### config.mk
export PLATFORM = asap7
export DESIGN_NAME = otter_mmio_ctrl
export DESIGN_NICKNAME = d
export VERILOG_FILES = /design/src/rtl/otter_mmio_pkg.sv /design/src/rtl/otter_debounce.sv /design/src/rtl/otter_mmio_ctrl.sv
export SDC_FILE = /design/constraint.sdc
export NUM_CORES = 1
export LEC_CHECK = 0
export ABC_CLOCK_PERIOD_IN_PS = 1060
export BUFFER_PORTS_ARGS = -buffer_cell BUFx2_ASAP7_75t_R
export CAP_MARGIN = 20
export CORE_ASPECT_RATIO = 0.6
export CORE_MARGIN = 2
export CORE_UTILIZATION = 35
export CORNER = WC
export DETAILED_ROUTE_END_ITERATION = 16
export PLACE_DENSITY = 0.65
export SLEW_MARGIN = 40
export SYNTH_ARGS = -nofsm -noshare
export SYNTH_HDL_FRONTEND = slang
export SYNTH_SLANG_ARGS = --single-unit
### constraint.sdc
# times in ps, capacitances in fF
create_clock -name CLK -period 1060 [get_ports CLK]
set_clock_uncertainty 10 [all_clocks]
set_input_delay 53 -clock CLK [delete_from_list [all_inputs] [get_ports CLK]]
set_output_delay 53 -clock CLK [all_outputs]
set_load 5 [all_outputs]
### src/rtl/otter_mmio_pkg.sv
// -----------------------------------------------------------------------------
// otter_mmio_pkg
// Shared definitions for the OTTER MMIO controller:
//   - default base addresses for the input and output register banks
//   - decode result enum/struct and the address decode helper
//   - PEND / MASK address helpers (they sit directly after the output bank)
// -----------------------------------------------------------------------------
package otter_mmio_pkg;

    localparam logic [31:0] DEF_IN_BASE  = 32'h1100_0000;
    localparam logic [31:0] DEF_OUT_BASE = 32'h1100_C000;

    typedef enum logic [2:0] {
        DEC_IN   = 3'd0,
        DEC_OUT  = 3'd1,
        DEC_PEND = 3'd2,
        DEC_MASK = 3'd3,
        DEC_NONE = 3'd4
    } dec_kind_e;

    typedef struct packed {
        dec_kind_e  kind;
        logic [2:0] idx;   // port index for DEC_IN / DEC_OUT
    } dec_t;

    function automatic logic [31:0] pend_addr(input logic [31:0] out_base,
                                              input int          n_out);
        return out_base + 32'(4 * n_out);
    endfunction

    function automatic logic [31:0] mask_addr(input logic [31:0] out_base,
                                              input int          n_out);
        return out_base + 32'(4 * (n_out + 1));
    endfunction

    // Offsets are computed with unsigned wrap-around: an address below a base
    // becomes a huge offset and simply fails the range test.
    function automatic dec_t decode(input logic [31:0] addr,
                                    input logic [31:0] in_base,
                                    input logic [31:0] out_base,
                                    input int          n_in,
                                    input int          n_out);
        dec_t        r;
        logic [31:0] off_in;
        logic [31:0] off_out;
        off_in  = addr - in_base;
        off_out = addr - out_base;
        r.kind  = DEC_NONE;
        r.idx   = '0;
        if (addr[1:0] != 2'b00) begin
            r.kind = DEC_NONE;
        end else if (off_in < 32'(4 * n_in)) begin
            r.kind = DEC_IN;
            r.idx  = off_in[4:2];
        end else if (off_out < 32'(4 * n_out)) begin
            r.kind = DEC_OUT;
            r.idx  = off_out[4:2];
        end else if (addr == pend_addr(out_base, n_out)) begin
            r.kind = DEC_PEND;
        end else if (addr == mask_addr(out_base, n_out)) begin
            r.kind = DEC_MASK;
        end
        return r;
    endfunction

endpackage

### src/rtl/otter_debounce.sv
// -----------------------------------------------------------------------------
// otter_debounce
// Single-bit debouncer. The output follows the input only after the input has
// differed from the output for DB_CYCLES consecutive cycles; any return to the
// output value restarts the count.
// Ports:
//   clk    in   clock
//   rst_n  in   synchronous active-low reset (output and count cleared)
//   din    in   already-synchronised input bit
//   dout   out  debounced bit
// -----------------------------------------------------------------------------
module otter_debounce #(
    parameter int unsigned DB_CYCLES = 500000
) (
    input  logic clk,
    input  logic rst_n,
    input  logic din,
    output logic dout
);

    localparam int CNT_W = (DB_CYCLES < 2) ? 1 : $clog2(DB_CYCLES + 1);

    logic [CNT_W-1:0] cnt_q, cnt_d;
    logic             dout_q, dout_d;

    always_comb begin
        cnt_d  = '0;
        dout_d = dout_q;
        if (din != dout_q) begin
            // The current cycle is the (cnt_q+1)-th consecutive differing one.
            if (cnt_q == CNT_W'(DB_CYCLES - 1)) begin
                dout_d = din;
                cnt_d  = '0;
            end else begin
                cnt_d = cnt_q + CNT_W'(1);
            end
        end
    end

    always_ff @(posedge clk) begin
        if (!rst_n) begin
            cnt_q  <= '0;
            dout_q <= 1'b0;
        end else begin
            cnt_q  <= cnt_d;
            dout_q <= dout_d;
        end
    end

    assign dout = dout_q;

endmodule

### src/rtl/otter_mmio_ctrl.sv
// -----------------------------------------------------------------------------
// otter_mmio_ctrl
// Memory-mapped I/O controller between the OTTER IOBUS and board pins:
// N_IN synchronised input ports, N_OUT read-back output registers, and an
// edge-triggered interrupt block (pending + mask) driving irq.
// Optional debounce of the IRQ source bits: define OTTER_MMIO_DEBOUNCE_EN.
//
// Bus handshake: IOBUS_WR / IOBUS_RD are single-cycle strobes accepted every
// cycle (no busy state). A write commits at the strobe edge. A read strobe in
// cycle t loads IOBUS_IN at the end of t and pulses IOBUS_RDY in t+1 only;
// IOBUS_IN then holds until the next read. RD+WR together return pre-write data.
//
// Ports:
//   CLK, RESET_N          clock, synchronous active-low reset
//   IOBUS_ADDR/OUT/WR/RD  bus request from the MCU
//   IOBUS_IN, IOBUS_RDY   registered read data and its valid pulse
//   in_ports              asynchronous board inputs, port k = [k*PORT_W +: PORT_W]
//   out_ports             registered board outputs
//   irq                   registered |(pending & mask)
// -----------------------------------------------------------------------------
module otter_mmio_ctrl
    import otter_mmio_pkg::*;
#(
    parameter logic [31:0] IN_BASE   = DEF_IN_BASE,
    parameter logic [31:0] OUT_BASE  = DEF_OUT_BASE,
    parameter int          N_IN      = 4,
    parameter int          N_OUT     = 4,
    parameter int          PORT_W    = 16,
    parameter int          IRQ_W     = 5,
    parameter int unsigned DB_CYCLES = 500000
) (
    input  logic                     CLK,
    input  logic                     RESET_N,
    input  logic [31:0]              IOBUS_ADDR,
    input  logic [31:0]              IOBUS_OUT,
    input  logic                     IOBUS_WR,
    input  logic                     IOBUS_RD,
    output logic [31:0]              IOBUS_IN,
    output logic                     IOBUS_RDY,
    input  logic [N_IN*PORT_W-1:0]   in_ports,
    output logic [N_OUT*PORT_W-1:0]  out_ports,
    output logic                     irq
);

    logic [N_IN*PORT_W-1:0]  sync1_q, sync1_d;
    logic [N_IN*PORT_W-1:0]  sync2_q, sync2_d;
    logic [IRQ_W-1:0]        src_prev_q, src_prev_d;
    logic [IRQ_W-1:0]        pending_q, pending_d;
    logic [IRQ_W-1:0]        mask_q, mask_d;
    logic [N_OUT*PORT_W-1:0] out_q, out_d;
    logic [31:0]             rd_data_q, rd_data_d;
    logic                    rdy_q, rdy_d;
    logic                    irq_q, irq_d;

    logic [IRQ_W-1:0]        src_val;   // IRQ source bits as seen by edge detect and reads
    logic [N_IN*PORT_W-1:0]  in_view;   // input ports as returned on the bus
    logic [IRQ_W-1:0]        rise;
    logic [IRQ_W-1:0]        pend_clr;
    logic [31:0]             rd_word;
    dec_t                    dec;
    logic                    unused_wdata;

    // Only the low PORT_W / IRQ_W bits of the write data are stored.
    assign unused_wdata = ^IOBUS_OUT;

`ifdef OTTER_MMIO_DEBOUNCE_EN
    for (genvar i = 0; i < IRQ_W; i++) begin : g_db
        otter_debounce #(
            .DB_CYCLES(DB_CYCLES)
        ) u_db (
            .clk  (CLK),
            .rst_n(RESET_N),
            .din  (sync2_q[i]),
            .dout (src_val[i])
        );
    end
`else
    assign src_val = sync2_q[IRQ_W-1:0];
`endif

    always_comb begin
        in_view              = sync2_q;
        in_view[IRQ_W-1:0]   = src_val;
    end

    always_comb begin
        dec        = decode(IOBUS_ADDR, IN_BASE, OUT_BASE, N_IN, N_OUT);
        sync1_d    = in_ports;
        sync2_d    = sync1_q;
        src_prev_d = src_val;
        rise       = src_val & ~src_prev_q;
        out_d      = out_q;
        mask_d     = mask_q;
        pend_clr   = '0;

        if (IOBUS_WR) begin
            case (dec.kind)
                DEC_OUT: begin
                    for (int k = 0; k < N_OUT; k++) begin
                        if (dec.idx == 3'(k)) begin
                            out_d[k*PORT_W +: PORT_W] = IOBUS_OUT[PORT_W-1:0];
                        end
                    end
                end
                DEC_PEND: pend_clr = IOBUS_OUT[IRQ_W-1:0];
                DEC_MASK: mask_d   = IOBUS_OUT[IRQ_W-1:0];
                default:  ;
            endcase
        end

        // Set has priority over a same-cycle write-1-to-clear.
        pending_d = (pending_q & ~pend_clr) | rise;
        irq_d     = |(pending_q & mask_q);

        // Read mux uses current register values, so RD+WR returns pre-write data.
        rd_word = '0;
        case (dec.kind)
            DEC_IN: begin
                for (int k = 0; k < N_IN; k++) begin
                    if (dec.idx == 3'(k)) begin
                        rd_word[PORT_W-1:0] = in_view[k*PORT_W +: PORT_W];
                    end
                end
            end
            DEC_OUT: begin
                for (int k = 0; k < N_OUT; k++) begin
                    if (dec.idx == 3'(k)) begin
                        rd_word[PORT_W-1:0] = out_q[k*PORT_W +: PORT_W];
                    end
                end
            end
            DEC_PEND: rd_word[IRQ_W-1:0] = pending_q;
            DEC_MASK: rd_word[IRQ_W-1:0] = mask_q;
            default:  rd_word = '0;
        endcase

        rd_data_d = IOBUS_RD ? rd_word : rd_data_q;
        rdy_d     = IOBUS_RD;
    end

    always_ff @(posedge CLK) begin
        if (!RESET_N) begin
            sync1_q    <= '0;
            sync2_q    <= '0;
            src_prev_q <= '0;
            pending_q  <= '0;
            mask_q     <= '0;
            out_q      <= '0;
            rd_data_q  <= '0;
            rdy_q      <= 1'b0;
            irq_q      <= 1'b0;
        end else begin
            sync1_q    <= sync1_d;
            sync2_q    <= sync2_d;
            src_prev_q <= src_prev_d;
            pending_q  <= pending_d;
            mask_q     <= mask_d;
            out_q      <= out_d;
            rd_data_q  <= rd_data_d;
            rdy_q      <= rdy_d;
            irq_q      <= irq_d;
        end
    end

    assign IOBUS_IN  = rd_data_q;
    assign IOBUS_RDY = rdy_q;
    assign out_ports = out_q;
    assign irq       = irq_q;

endmodule
**Word-level counts from Yosys, hierarchy flattened**

Cells that the tools add are included.

- Register bits after elaboration: 225
- Input bits: 132
- Output and inout bits: 98

- Add/sub/neg operators: 2
- $lt $le $gt $ge: 2
- Equal/unequal tests: 8
- Mux-type cells: 19
- Bitwise logic cells: 6
- Reductions and logical operators: 9

Operator list:

| cell | count |
|---|---|
| 16-bit two-way mux | 8 |
| 32-bit by 29-bit equality test with 1-bit output, second input constant | 2 |
| 32-bit by 5-bit < comparator with 1-bit output, second input constant | 2 |
| 32-bit by 29-bit subtractor with 32-bit output, second input constant | 2 |
| 11-bit case mux with 2 select lines | 1 |
| 5-bit case mux with 4 select lines | 1 |
| 3-bit two-way mux | 6 |
| 5-bit bitwise AND | 3 |
| 3-bit by 2-bit equality test with 1-bit output, second input constant | 4 |
| 3-bit AND reduction | 4 |
| 5-bit two-way mux | 2 |
| 5-bit inverter | 2 |
| 3-bit by 1-bit equality test with 1-bit output, second input constant | 2 |
| 3-bit zero test | 2 |
| 6-bit two-way mux | 1 |
| 5-bit OR | 1 |
| 5-bit OR reduction | 1 |
| 2-bit AND reduction | 1 |
| 2-bit nonzero test | 1 |

**Longest topological paths before layout**

Gate-level depths: netlist of run 1.

- Depth after elaboration: 12
- Depth in mapped cells: 13
- Mapped depth without buffers: 9

**Least setup slack after synthesis of run 1**

OpenSTA, ideal clock, no wires.

- Path kind: input port to flip-flop
- From: input IOBUS_ADDR[19]
- To: register out_q[14], in the netlist out_ports[14]
- Setup time: 27.3 ps
- Arrival time: 611.0 ps
- Data required time: 1022.7 ps
- Slack: 411.7 ps
- Stages on the path: 11
- Buffers on the path: 2
- Path through: OR4x1 > OR4x1 > AND3x1 > OR4x1 > OR4x1 > OR2x2 > OR3x1 > BUFx3 > NAND2x1 > OA211x2 > BUFx3

- Longest elaborated chain between the ends: 8
- Elaborated cells between the ends (all ways): 16
- Those cells by class: 2 x add/sub; 2 x order compare; 3 x eq/ne; 7 x mux; 2 x reduce/logical

RTL lines:

| what | RTL line | RTL |
|---|---|---|
| from (decl) | otter_mmio_ctrl.sv:34 | `input logic [31:0] IOBUS_ADDR,` |
| branches (longest 4 deep; another with 32-bit by 29-bit subtractor with 32-bit output) | -- |  |
| 6-bit two-way mux (*) | otter_mmio_pkg.sv:52 | `end else if (off_in < 32'(4 * n_in)) begin` |
| 3-bit two-way mux | otter_mmio_pkg.sv:50 | `if (addr[1:0] != 2'b00) begin` |
| 3-bit by 1-bit equality test with 1-bit output | otter_mmio_ctrl.sv:97 | `case (dec.kind)` |
| 3-bit AND reduction (no line) (*) | -- |  |
| to (signal assigned) | otter_mmio_ctrl.sv:158 | `out_q <= out_d;` |
| to (decl) | otter_mmio_ctrl.sv:50 | `logic [N_OUT*PORT_W-1:0] out_q, out_d;` |

Mark *: on every way between the ends.
A chain may end at the register's enable or synchronous reset.

**Final worst setup path of run 1**

- From: input IOBUS_ADDR[9]
- To: register rd_data_q[2], in the netlist IOBUS_IN[2]

- Longest elaborated chain between the ends: 11
- Elaborated cells between the ends (all ways): 30
- Those cells by class: 2 x add/sub; 2 x order compare; 8 x eq/ne; 16 x mux; 2 x reduce/logical

RTL lines:

| what | RTL line | RTL |
|---|---|---|
| 32-bit by 29-bit subtractor with 32-bit output | otter_mmio_pkg.sv:47 | `off_out = addr - out_base;` |
| 32-bit by 5-bit < comparator with 1-bit output | otter_mmio_pkg.sv:55 | `end else if (off_out < 32'(4 * n_out)) begin` |
| 3-bit two-way mux | otter_mmio_pkg.sv:55 |  |
| 6-bit two-way mux (*) | otter_mmio_pkg.sv:52 |  |
| 3-bit two-way mux | otter_mmio_pkg.sv:50 |  |
| 3-bit zero test | otter_mmio_ctrl.sv:120, otter_mmio_ctrl.sv:127 |  |
| 16-bit two-way mux, on equally long branches (4 in a row) | otter_mmio_ctrl.sv:127, otter_mmio_ctrl.sv:120 |  |
| 5-bit case mux with 4 select lines (*) | otter_mmio_ctrl.sv:117 | `case (dec.kind)` |
| to (signal assigned) | otter_mmio_ctrl.sv:159 | `rd_data_q <= rd_data_d;` |
| to (decl) | otter_mmio_ctrl.sv:51 | `logic [31:0] rd_data_q, rd_data_d;` |

Mark *: on every way between the ends. The rest lies on a longest branch, timed or not.

==> impl_metrics.ini, run 1 <==
[routing]
ant_nets = 0
num_vias = 10100
drt_iter0_drc = 316
routed_via_density = 6.71
firstDrtPassIters = 4
wirelength_um = 3590
drcViolationCount = 0
wl_per_cell_um = 2.39

[worst_setup_path]
critPathLaunch = IOBUS_ADDR[9]
r2r_slack_ps = 714
r2r_cells = 5
worstPathMaxFanout = 27
rr_startpoint = out_ports[17]$_SDFFE_PN0P_
endpoint = IOBUS_IN[2]$_SDFFE_PN0P_
cp_data_arrival_time_ps = 744
endpoint_kind = flop
cp-start-kind = input pin
rr_endpoint = IOBUS_IN[1]$_SDFFE_PN0P_
cp.required_ps = 1142
crit_type = in2reg

[synthesis]
synth_common_cells = 225 x DFFHQNx1, 168 x INVx1, 144 x AND2x2
netlist.top_cell.by_area = DFFHQNx1
yosysSeqAreaShare = 0.453
synthesis.area_um2 = 145
synth_most_common_cell = DFFHQNx1
async_flop_share = 0
netlist_top_cells_area = DFFHQNx1 45%, AND2x2 8.7%, OA211x2 5.8%
syn-mean-instance-area_um2 = 0.130
yosysWarnings = 1
ys_ff_latch = 225
synth_top_area_share = 0.453
synth.distinct_cells = 38
netlist_instances = 1112
ys_dominant_reg_cell = DFFHQNx1

[pwr]
power_frac_comb = 0.102
total_power_mw = 0.392
vdd_drop_max_v = 0.00109
switching_share = 0.221
powerDensity_nw_per_um2 = 2300
switching_power_mw = 0.0868
leakage_nw = 2220
power_frac_seq = 0.525
p_clk_frac = 0.372
p_int_mw = 0.303

[run]
maxCapViolations = 0

[clock_network]
cts-root-buf = BUFx8
htreeDepth = 1
cts_buffer_depth = 3
cts.clk_slew.worst_paths_ps = 24
cts.sinks = 225
clk_latency_ps = 118
cts_buffers = 13
cts_tree = done

[timing]
timing.final.hold_violations = 0
worstMarginPinSlew_ps = 177
post-route-min-period_ps = 662
maxSlewViolCount = 0
finalSetupTns_ps = 0
fmax_mhz = 1510
rsz0062_at_grt = false
setup_ws_ps = 398
relSlewSlack = 0.446
fin_crit_sh = 0.625
finalSetupViolations = 0

[layout]
num-nets-final = 1490
area_delta_synth_final_pct = 17.8
drive_above_1_share = 0.496
fin_area_um2 = 171
n_antenna_cell = 0
fin_cells = 1506

[status]
status = complete, no violations

[floorplanning]
core_um2 = 403
num_rows = 57
pin_count = 230
start_util = 0.359
die_h_um = 19.8
die_area_um2 = 598
die_w_um = 30.3

[placement]
place_ws_ps = 252
port-buffer-count = 197
post-dp-hpwl_um = 2770
placed_area_um2 = 153
place_congestion = 0.573
placed_cells = 1331

[global_route]
grt_max_degree = 112
grt_pass1_vias = 9085
grt_overflow_total = 0
track_usage = 0.0691
grt_pass1_wl_um = 5230

[worst_hold_path]
hold_class = in2reg
-- cells in the final DEF (no fill, tap or decap), types with 13 or more instances in the layout --
| cell | Yosys | layout |
|---|---|---|
| AOI21x1 | 13 | 13 |
| OR2x2 | 17 | 17 |
| TIELOx1 | 1 | 16 |
| OA22x2 | 15 | 15 |
| OR3x1 | 37 | 37 |
| OA21x2 | 25 | 25 |
| AND2x2 | 144 | 144 |
| INVx1 | 168 | 168 |
| OR4x1 | 22 | 22 |
| OAI22x1 | 24 | 24 |
| OA211x2 | 72 | 72 |
| AOI22x1 | 15 | 15 |
| AO21x1 | 16 | 16 |
| NAND2x1 | 82 | 82 |
| DFFHQNx1 | 225 | 225 |
| BUFx2 | 115 | 347 |
| OAI21x1 | 22 | 22 |
-- how the worst min path moves through the flow --
stage / slack [ps] / start / end / depth (start not counted)
6_report: 8 / RESET_N / IOBUS_IN[14]$_SDFFE_PN0P_ / 4
5_1_grt: 0.1 / in_ports[49] / sync1_q[49]$_SDFF_PN0_ / 4
4_1_cts: 1 / in_ports[8] / sync1_q[8]$_SDFF_PN0_ / 4
3_5_place_dp: 73 / src_prev_q[2]$_SDFF_PN0_ / pending_q[2]$_SDFF_PN0_ / 1
3_3_place_gp: 72 / src_prev_q[2]$_SDFF_PN0_ / pending_q[2]$_SDFF_PN0_ / 1
2_1_floorplan: 53 / in_ports[0] / sync1_q[0]$_SDFF_PN0_ / 1
-- stage by stage --
stage | hold slack [ps] | utilization
after floorplan | 52.6 | -
after detailed placement | 72.6 | 0.381
final | 7.66 | 0.423
after global placement | 71.7 | 0.378
after global routing | 0.0966 | 0.423
after CTS | 1.46 | 0.420
-- per-layer routing --
layer | GRT usage | vias to the layer above | wire length (µm)
M5 | 0.0226 | 4 | 224
M7 | 0 | - | 0
M3 | 0.121 | 608 | 1470
M1 | - | 4011 | -
M4 | 0.0241 | 152 | 364
M6 | 0 | 2 | 2
M2 | 0.172 | 5329 | 1530
-- cell type report --
| cell class | count | area (µm²) |
|---|---|---|
| clock buffers | 18 | 5.04 |
| clock inverters | 2 | 0.219 |
| fillers | 1958 | 233 |
| inverters | 168 | 7.35 |
| multi-input cells | 565 | 59.4 |
| flip-flops and latches | 225 | 65.6 |
| well taps | 143 | 4.17 |
| tie cells | 16 | 0.700 |
| repair buffers | 369 | 28.1 |
-- sequential cells by signal, indices dropped and copies added (netlist names) --
signal / count
in_view: 64
irq: 1
mask_q: 5
IOBUS_RDY: 1
pending_q: 5
sync1_q: 64
src_prev_q: 5
out_ports: 64
IOBUS_IN: 16
-- worst max-delay path: stages --
cell and delay, ps:
BUFx2 23, OR4x1 67, OR4x1 84, OR4x1 65, OR5x1 83, OA31x2 69, OR3x1 53, BUFx3 72
OA22x2 62, AOI221x1 39, OA31x2 54
-- repair_timing --
action / 4_1_cts / 5_1_grt
hold buffers: 144 / 5
setup buffers: 0 / 0
gates resized for setup: 0 / 0
endpoints found under the hold margin: 138 / 30
-- power by group through the flow --
| stage | combinational [mW] | clock, mW | sequential, mW |
|---|---|---|---|
| finish | 0.0401 | 0.146 | 0.206 |
| global placement | 0.0318 | 0 | 0.212 |
| global route | 0.0421 | 0.154 | 0.206 |
| CTS | 0.0392 | 0.148 | 0.206 |
| floorplan | 0.0233 | 0 | 0.212 |
| detailed placement | 0.0320 | 0 | 0.212 |
-- logic make-up after synthesis --
family | after synthesis | synth area share
AO/OA/AOI/OAI | 231 | 0.202
other | 1 | 0.000302
flip-flops | 225 | 0.453
buffers and inverters | 321 | 0.136
XOR/XNOR | 2 | 0.00232
AND/OR/NAND/NOR | 332 | 0.206
Power figures use the tool's default switching activity.
==> run 2: changes to the inputs <==
--- a/config.mk
+++ b/config.mk
@@ -5,7 +5,8 @@
 export SDC_FILE = /design/constraint.sdc
 export NUM_CORES = 1
 export LEC_CHECK = 0
-export ABC_CLOCK_PERIOD_IN_PS = 1060
+export ABC_AREA = 1
+export ABC_CLOCK_PERIOD_IN_PS = 580
 export BUFFER_PORTS_ARGS = -buffer_cell BUFx2_ASAP7_75t_R
 export CAP_MARGIN = 20
 export CORE_ASPECT_RATIO = 0.6
@@ -13,7 +14,7 @@
 export CORE_UTILIZATION = 35
 export CORNER = WC
 export DETAILED_ROUTE_END_ITERATION = 16
-export PLACE_DENSITY = 0.65
+export PLACE_DENSITY = 0.66
 export SLEW_MARGIN = 40
 export SYNTH_ARGS = -nofsm -noshare
 export SYNTH_HDL_FRONTEND = slang
==> constraint.sdc (replaced) <==
# times in ps, capacitances in fF
create_clock -name CLK -period 580 [get_ports CLK]
set_clock_uncertainty 10 [all_clocks]
set_input_delay 29 -clock CLK [delete_from_list [all_inputs] [get_ports CLK]]
set_output_delay 29 -clock CLK [all_outputs]
set_load 5 [all_outputs]
==> impl_metrics.ini, run 2 <==
[status]
status = complete, no violations

[floorplanning]
die_w_um = 31.4
start_util = 0.356
die_h_um = 20.4
num_rows = 60
die_area_um2 = 642
pin_count = 230
core_um2 = 443

[worst_setup_path]
r2r_slack_ps = 316
cp.required_ps = 671
crit_type = in2reg
endpoint_kind = flop
rr_endpoint = IOBUS_IN[11]$_SDFFE_PN0P_
rr_startpoint = out_ports[27]$_SDFFE_PN0P_
r2r_cells = 5
worstPathMaxFanout = 32
cp-start-kind = input pin
cp_data_arrival_time_ps = 581

[worst_hold_path]
hold_class = in2reg
min_path_cells = 3
min_to = pending_q[1]$_SDFF_PN0_
hold_start = RESET_N

[run]
maxCapViolations = 0

[synthesis]
ys_dominant_reg_cell = DFFHQNx1
synth_most_common_cell = DFFHQNx1
synth_common_cells = 225 x DFFHQNx1, 175 x NOR2x1, 147 x INVx1
netlist.top_cell.by_area = DFFHQNx1
async_flop_share = 0
netlist_instances = 1224
yosysWarnings = 1
synthesis.area_um2 = 158
yosysSeqAreaShare = 0.416
netlist_top_cells_area = DFFHQNx1 42%, AOI21x1 10%, NOR2x1 9.7%
synth_top_area_share = 0.416
synth.distinct_cells = 33
syn-mean-instance-area_um2 = 0.129
ys_ff_latch = 225

[routing]
num_vias = 12100
wl_per_cell_um = 2.28
drt_iter0_drc = 229
drcViolationCount = 0
ant_nets = 0
firstDrtPassIters = 4
wirelength_um = 4200
routed_via_density = 6.57

[global_route]
grt_pass1_wl_um = 6250
grt_overflow_total = 0
track_usage = 0.0770
grt_pass1_vias = 11100
grt_max_degree = 61

[clock_network]
cts_buffers = 13
cts-root-buf = BUFx8
cts_buffer_depth = 3
cts_tree = done
clk_latency_ps = 114
cts_resized = 0
htreeDepth = 1
cts.sinks = 225
post-cts-setup-buffers = 0
cts.clk_slew.worst_paths_ps = 26
postCtsHoldBufs = 233

[placement]
post-dp-hpwl_um = 3390
place_congestion = 0.602
port-buffer-count = 197
placed_area_um2 = 180

[layout]
mostFrequentLayoutCells = 488 x BUFx2, 225 x DFFHQNx1, 173 x NOR2x1
drive_above_1_share = 0.396
multiInputGateArea_um2 = 78.0
fin_area_um2 = 201
num-nets-final = 1817
regArea_um2 = 65.6
area_delta_synth_final_pct = 27.7
n_fill_cell = 2188
layout_commonest_cell = BUFx2
n_antenna_cell = 0

[timing]
fmax_mhz = 2040
worstMarginPinSlew_ps = 176
post-route-min-period_ps = 490
maxSlewViolCount = 0
fin_crit_sh = 0.845
timing.final.hold_violations = 0
rsz0062_at_grt = false
finalSetupViolations = 0
relSlewSlack = 0.449

[pwr]
leakage_nw = 2540
vdd_drop_max_v = 0.00219
powerDensity_nw_per_um2 = 3570
total_power_mw = 0.720
run 2: cell count changes in the layout (fill, tap and decap cells not counted), sizes merged, moves of 23 or more:
| cell | before | now |
|---|---|---|
| AND2 | 144 | 81 |
| AND3 | 12 | 48 |
| AOI21 | 13 | 138 |
| OR3 | 38 | 15 |
| OAI21 | 22 | 91 |
| AO21 | 17 | 47 |
| BUF | 387 | 548 |
| OA211 | 72 | 5 |
| OA21 | 25 | 2 |
| NOR2 | 7 | 182 |
run 2: area by class of cell:
type                       instances  share of cell area
clock buffer                      18              0.0221
clock inverter                     3             0.00123
tap                              151              0.0219
timing repair buffer             530               0.205
tie                               16             0.00348
sequential                       225               0.326
multi-input combinational        749               0.387
inverter                         150              0.0334
run 2: cells by family after synthesis:
kind of cell | Yosys count | share of synthesized area
AO/OA/AOI/OAI | 303 | 0.218
other | 1 | 0.000277
AND/OR/NAND/NOR | 440 | 0.269
XOR/XNOR | 6 | 0.00610
flip-flops | 225 | 0.416
buffers and inverters | 249 | 0.0902
run 2: how the worst max path moves through the flow:
stage                         from  depth (start not counted)                    endpoint
CTS                 IOBUS_ADDR[21]                         16   IOBUS_IN[10]$_SDFFE_PN0P_
finish              IOBUS_ADDR[21]                         15  out_ports[19]$_SDFFE_PN0P_
global placement    IOBUS_ADDR[21]                         16   IOBUS_IN[11]$_SDFFE_PN0P_
detailed placement  IOBUS_ADDR[21]                         16   IOBUS_IN[10]$_SDFFE_PN0P_
floorplan           IOBUS_ADDR[15]                         16  out_ports[43]$_SDFFE_PN0P_
global route        IOBUS_ADDR[21]                         16   IOBUS_IN[10]$_SDFFE_PN0P_
run 2: critical path: stages:
cell	delay (ps)
BUFx2	23
NOR2x1	32
NAND2x2	52
NOR2x2	29
AOI21x1	34
NAND2x1	22
NOR2x1	34
NAND3x1	24
NOR2x1	26
AND3x1	74
NAND2x2	34
NOR3x1	28
BUFx6f	46
AND3x1	55
NOR2x1	17
run 2: per-layer routing:
metal  track usage  up-vias  routed length (µm)
M1               -     4784                   -
M6               0        0                   0
M3           0.146      703                1840
M7               0        -                   0
M2           0.189     6431                1770
M5          0.0211        0                 238
M4          0.0205      192                 348
run 2: metrics by stage:
stage | TNS (ps) | util | setup WS [ps] | hold WS (ps) | instances
2_1_floorplan | -513 | - | -32.6 | 28.6 | 1239
3_3_place_gp | -205 | 0.403 | -8.33 | 54.3 | 1584
3_5_place_dp | -421 | 0.406 | -14.8 | 54.6 | 1588
4_1_cts | 0 | 0.455 | 103 | 5.06 | 1842
5_1_grt | 0 | 0.455 | 81.1 | 5.38 | 1842
6_report | 0 | 0.455 | 90.2 | 5.24 | 1842
run 2: power breakdown:
| part | switching, mW | internal [mW] | total, mW |
|---|---|---|---|
| combinational | 0.0486 | 0.0452 | 0.0957 |
| sequential | 0.00525 | 0.371 | 0.377 |
| clock | 0.121 | 0.126 | 0.247 |
| total | 0.175 | 0.542 | 0.720 |
==> run 3: changes to the inputs <==
--- a/config.mk
+++ b/config.mk
@@ -5,8 +5,8 @@
 export SDC_FILE = /design/constraint.sdc
 export NUM_CORES = 1
 export LEC_CHECK = 0
-export ABC_AREA = 1
-export ABC_CLOCK_PERIOD_IN_PS = 580
+export ABC_AREA = 0
+export ABC_CLOCK_PERIOD_IN_PS = 410
 export BUFFER_PORTS_ARGS = -buffer_cell BUFx2_ASAP7_75t_R
 export CAP_MARGIN = 20
 export CORE_ASPECT_RATIO = 0.6
==> constraint.sdc (replaced) <==
# times in ps, capacitances in fF
create_clock -name CLK -period 410 [get_ports CLK]
set_clock_uncertainty 10 [all_clocks]
set_input_delay 20.5 -clock CLK [delete_from_list [all_inputs] [get_ports CLK]]
set_output_delay 20.5 -clock CLK [all_outputs]
set_load 5 [all_outputs]
==> impl_metrics.ini, run 3 (synthesis gave the netlist of run 1 again) <==
[layout]
drive_above_1_share = 0.574
layout_commonest_cell = BUFx2
fin_cells = 1720
n_fill_cell = 2083
area_delta_synth_final_pct = 30.7
n_antenna_cell = 0
num-nets-final = 1703
mostFrequentLayoutCells = 525 x BUFx2, 225 x DFFHQNx1, 168 x INVx1

[clock_network]
cts_buffer_depth = 3
htreeDepth = 1
clk_latency_ps = 118
cts.clk_slew.worst_paths_ps = 24
cts_buffers = 13
cts-root-buf = BUFx8
cts.sinks = 225
cts_tree = done

[timing]
hold_ws_ps = 3.54
worstMarginPinSlew_ps = 130
finalSetupViolations = 80
post-route-min-period_ps = 508
fmax_mhz = 1970
relSlewSlack = 0.593
setup_ws_ps = -98.5
timing.final.hold_violations = 0
finalSetupTns_ps = -6447
fin_crit_sh = 1.24
rsz0062_at_grt = true
maxSlewViolCount = 0

[routing]
routed_via_density = 6.47
wl_per_cell_um = 2.29
drt_iter0_drc = 263
num_vias = 11100
wirelength_um = 3950
drcViolationCount = 0
ant_nets = 0
firstDrtPassIters = 3

[global_route]
grt_pass1_vias = 10200
grt_overflow_total = 0
grt_max_degree = 108
track_usage = 0.0753
grt_pass1_wl_um = 5750

[worst_setup_path]
path_cells = BUFx6f -> OR4x1 -> OR4x1 -> BUFx3 -> OR4x1 -> OR3x2 -> OA31x2 -> OR3x1 -> BUFx6f -> OA22x2 -> AOI221x1 -> OA31x2
cp_common_cell = OR4x1
worstPathMaxFanout = 11
rr_startpoint = out_ports[20]$_SDFFE_PN0P_
crit_type = in2reg
cp_data_arrival_time_ps = 590
endpoint_kind = flop
cp-start-kind = input pin
r2r_cells = 5
cp.required_ps = 491
r2r_slack_ps = 69
cp_slowest_cell = OR4x1
crit_path_max_incr_delay_ps = 67
rr_endpoint = IOBUS_IN[4]$_SDFFE_PN0P_

[floorplanning]
die_area_um2 = 598
die_w_um = 30.3
core_um2 = 403
num_rows = 57
pin_count = 230
start_util = 0.359
die_h_um = 19.8

[status]
status = finished with violations
violations = negative setup slack

[pwr]
vdd_drop_max_v = 0.00273
powerDensity_nw_per_um2 = 5320
leakage_nw = 2580

[run]
maxCapViolations = 0

[worst_hold_path]
min_to = sync1_q[5]$_SDFF_PN0_
hold_start = in_ports[5]
hold_class = in2reg
min_path_cells = 5

[placement]
placed_cells = 1403
port-buffer-count = 197
post-dp-hpwl_um = 2890
place_congestion = 0.592
## run 3: metal layers
layer  part of all wire  wire length [µm]  vias up  GRT usage
M2                 0.43              1690     5816      0.191
M5                0.058               227        4     0.0218
M1                    -                 -     4442          -
M6              0.00025                 1        0          0
M7                    0                 0        -          0
M3                 0.41              1620      686      0.131
M4                 0.10               399      175     0.0266
## run 3: per-stage QoR
step	power, mW	setup slack [ps]	area [µm²]	utilization
after floorplan	0.606	-197	147	-
after detailed placement	0.635	-222	160	0.397
after global routing	1.03	-99.7	189	0.469
after global placement	0.634	-223	160	0.396
final	1.01	-98.5	189	0.469
after CTS	1.01	-92.1	187	0.463
## run 3: layout make-up
class                           instances  area, µm²  area share
Clock buffer                           17       4.20      0.0222
Clock inverter                          4      0.642     0.00339
Inverter                              168       7.35      0.0388
Multi-Input combinational cell        567       60.3       0.319
Sequential cell                       225       65.6       0.347
Tap cell                              143       4.17      0.0220
Tie cell                               16      0.700     0.00370
Timing Repair Buffer                  580       46.2       0.244
## run 3: report_power, final
group	switching (mW)	internal (mW)	leakage, nW
Clock	0.176	0.171	97.1
Combinational	0.0545	0.0705	1880
Sequential	0.00572	0.525	605
Total	0.236	0.767	2580
## run 3: worst max-delay path by stage
stage                         startpoint                          to  slack [ps]  cells past startpoint
after global routing       IOBUS_ADDR[9]    IOBUS_IN[1]$_SDFFE_PN0P_        -100                     12
final                      IOBUS_ADDR[9]    IOBUS_IN[1]$_SDFFE_PN0P_         -98                     12
after CTS                 IOBUS_ADDR[16]    IOBUS_IN[1]$_SDFFE_PN0P_         -92                     11
after global placement     IOBUS_ADDR[9]    IOBUS_IN[1]$_SDFFE_PN0P_        -223                     12
after detailed placement  IOBUS_ADDR[16]   IOBUS_IN[12]$_SDFFE_PN0P_        -222                     11
after floorplan           IOBUS_ADDR[16]  out_ports[10]$_SDFFE_PN0P_        -197                     11
## run 3: critical path: cells and delay by family
| family | cells | cell delay [ps] |
|---|---|---|
| buffers and inverters | 3 | 95 |
| AND/OR/NAND/NOR | 5 | 292 |
| AO/OA/AOI/OAI | 4 | 176 |
## run 3: repair_timing
item	in CTS	in global routing
pin swaps	7	23
hold buffers	277	5
resized for setup	39	22
setup buffers	2	1
endpoints found under the setup margin	85	84
cloned	4	5
hold endpoints to repair	173	6
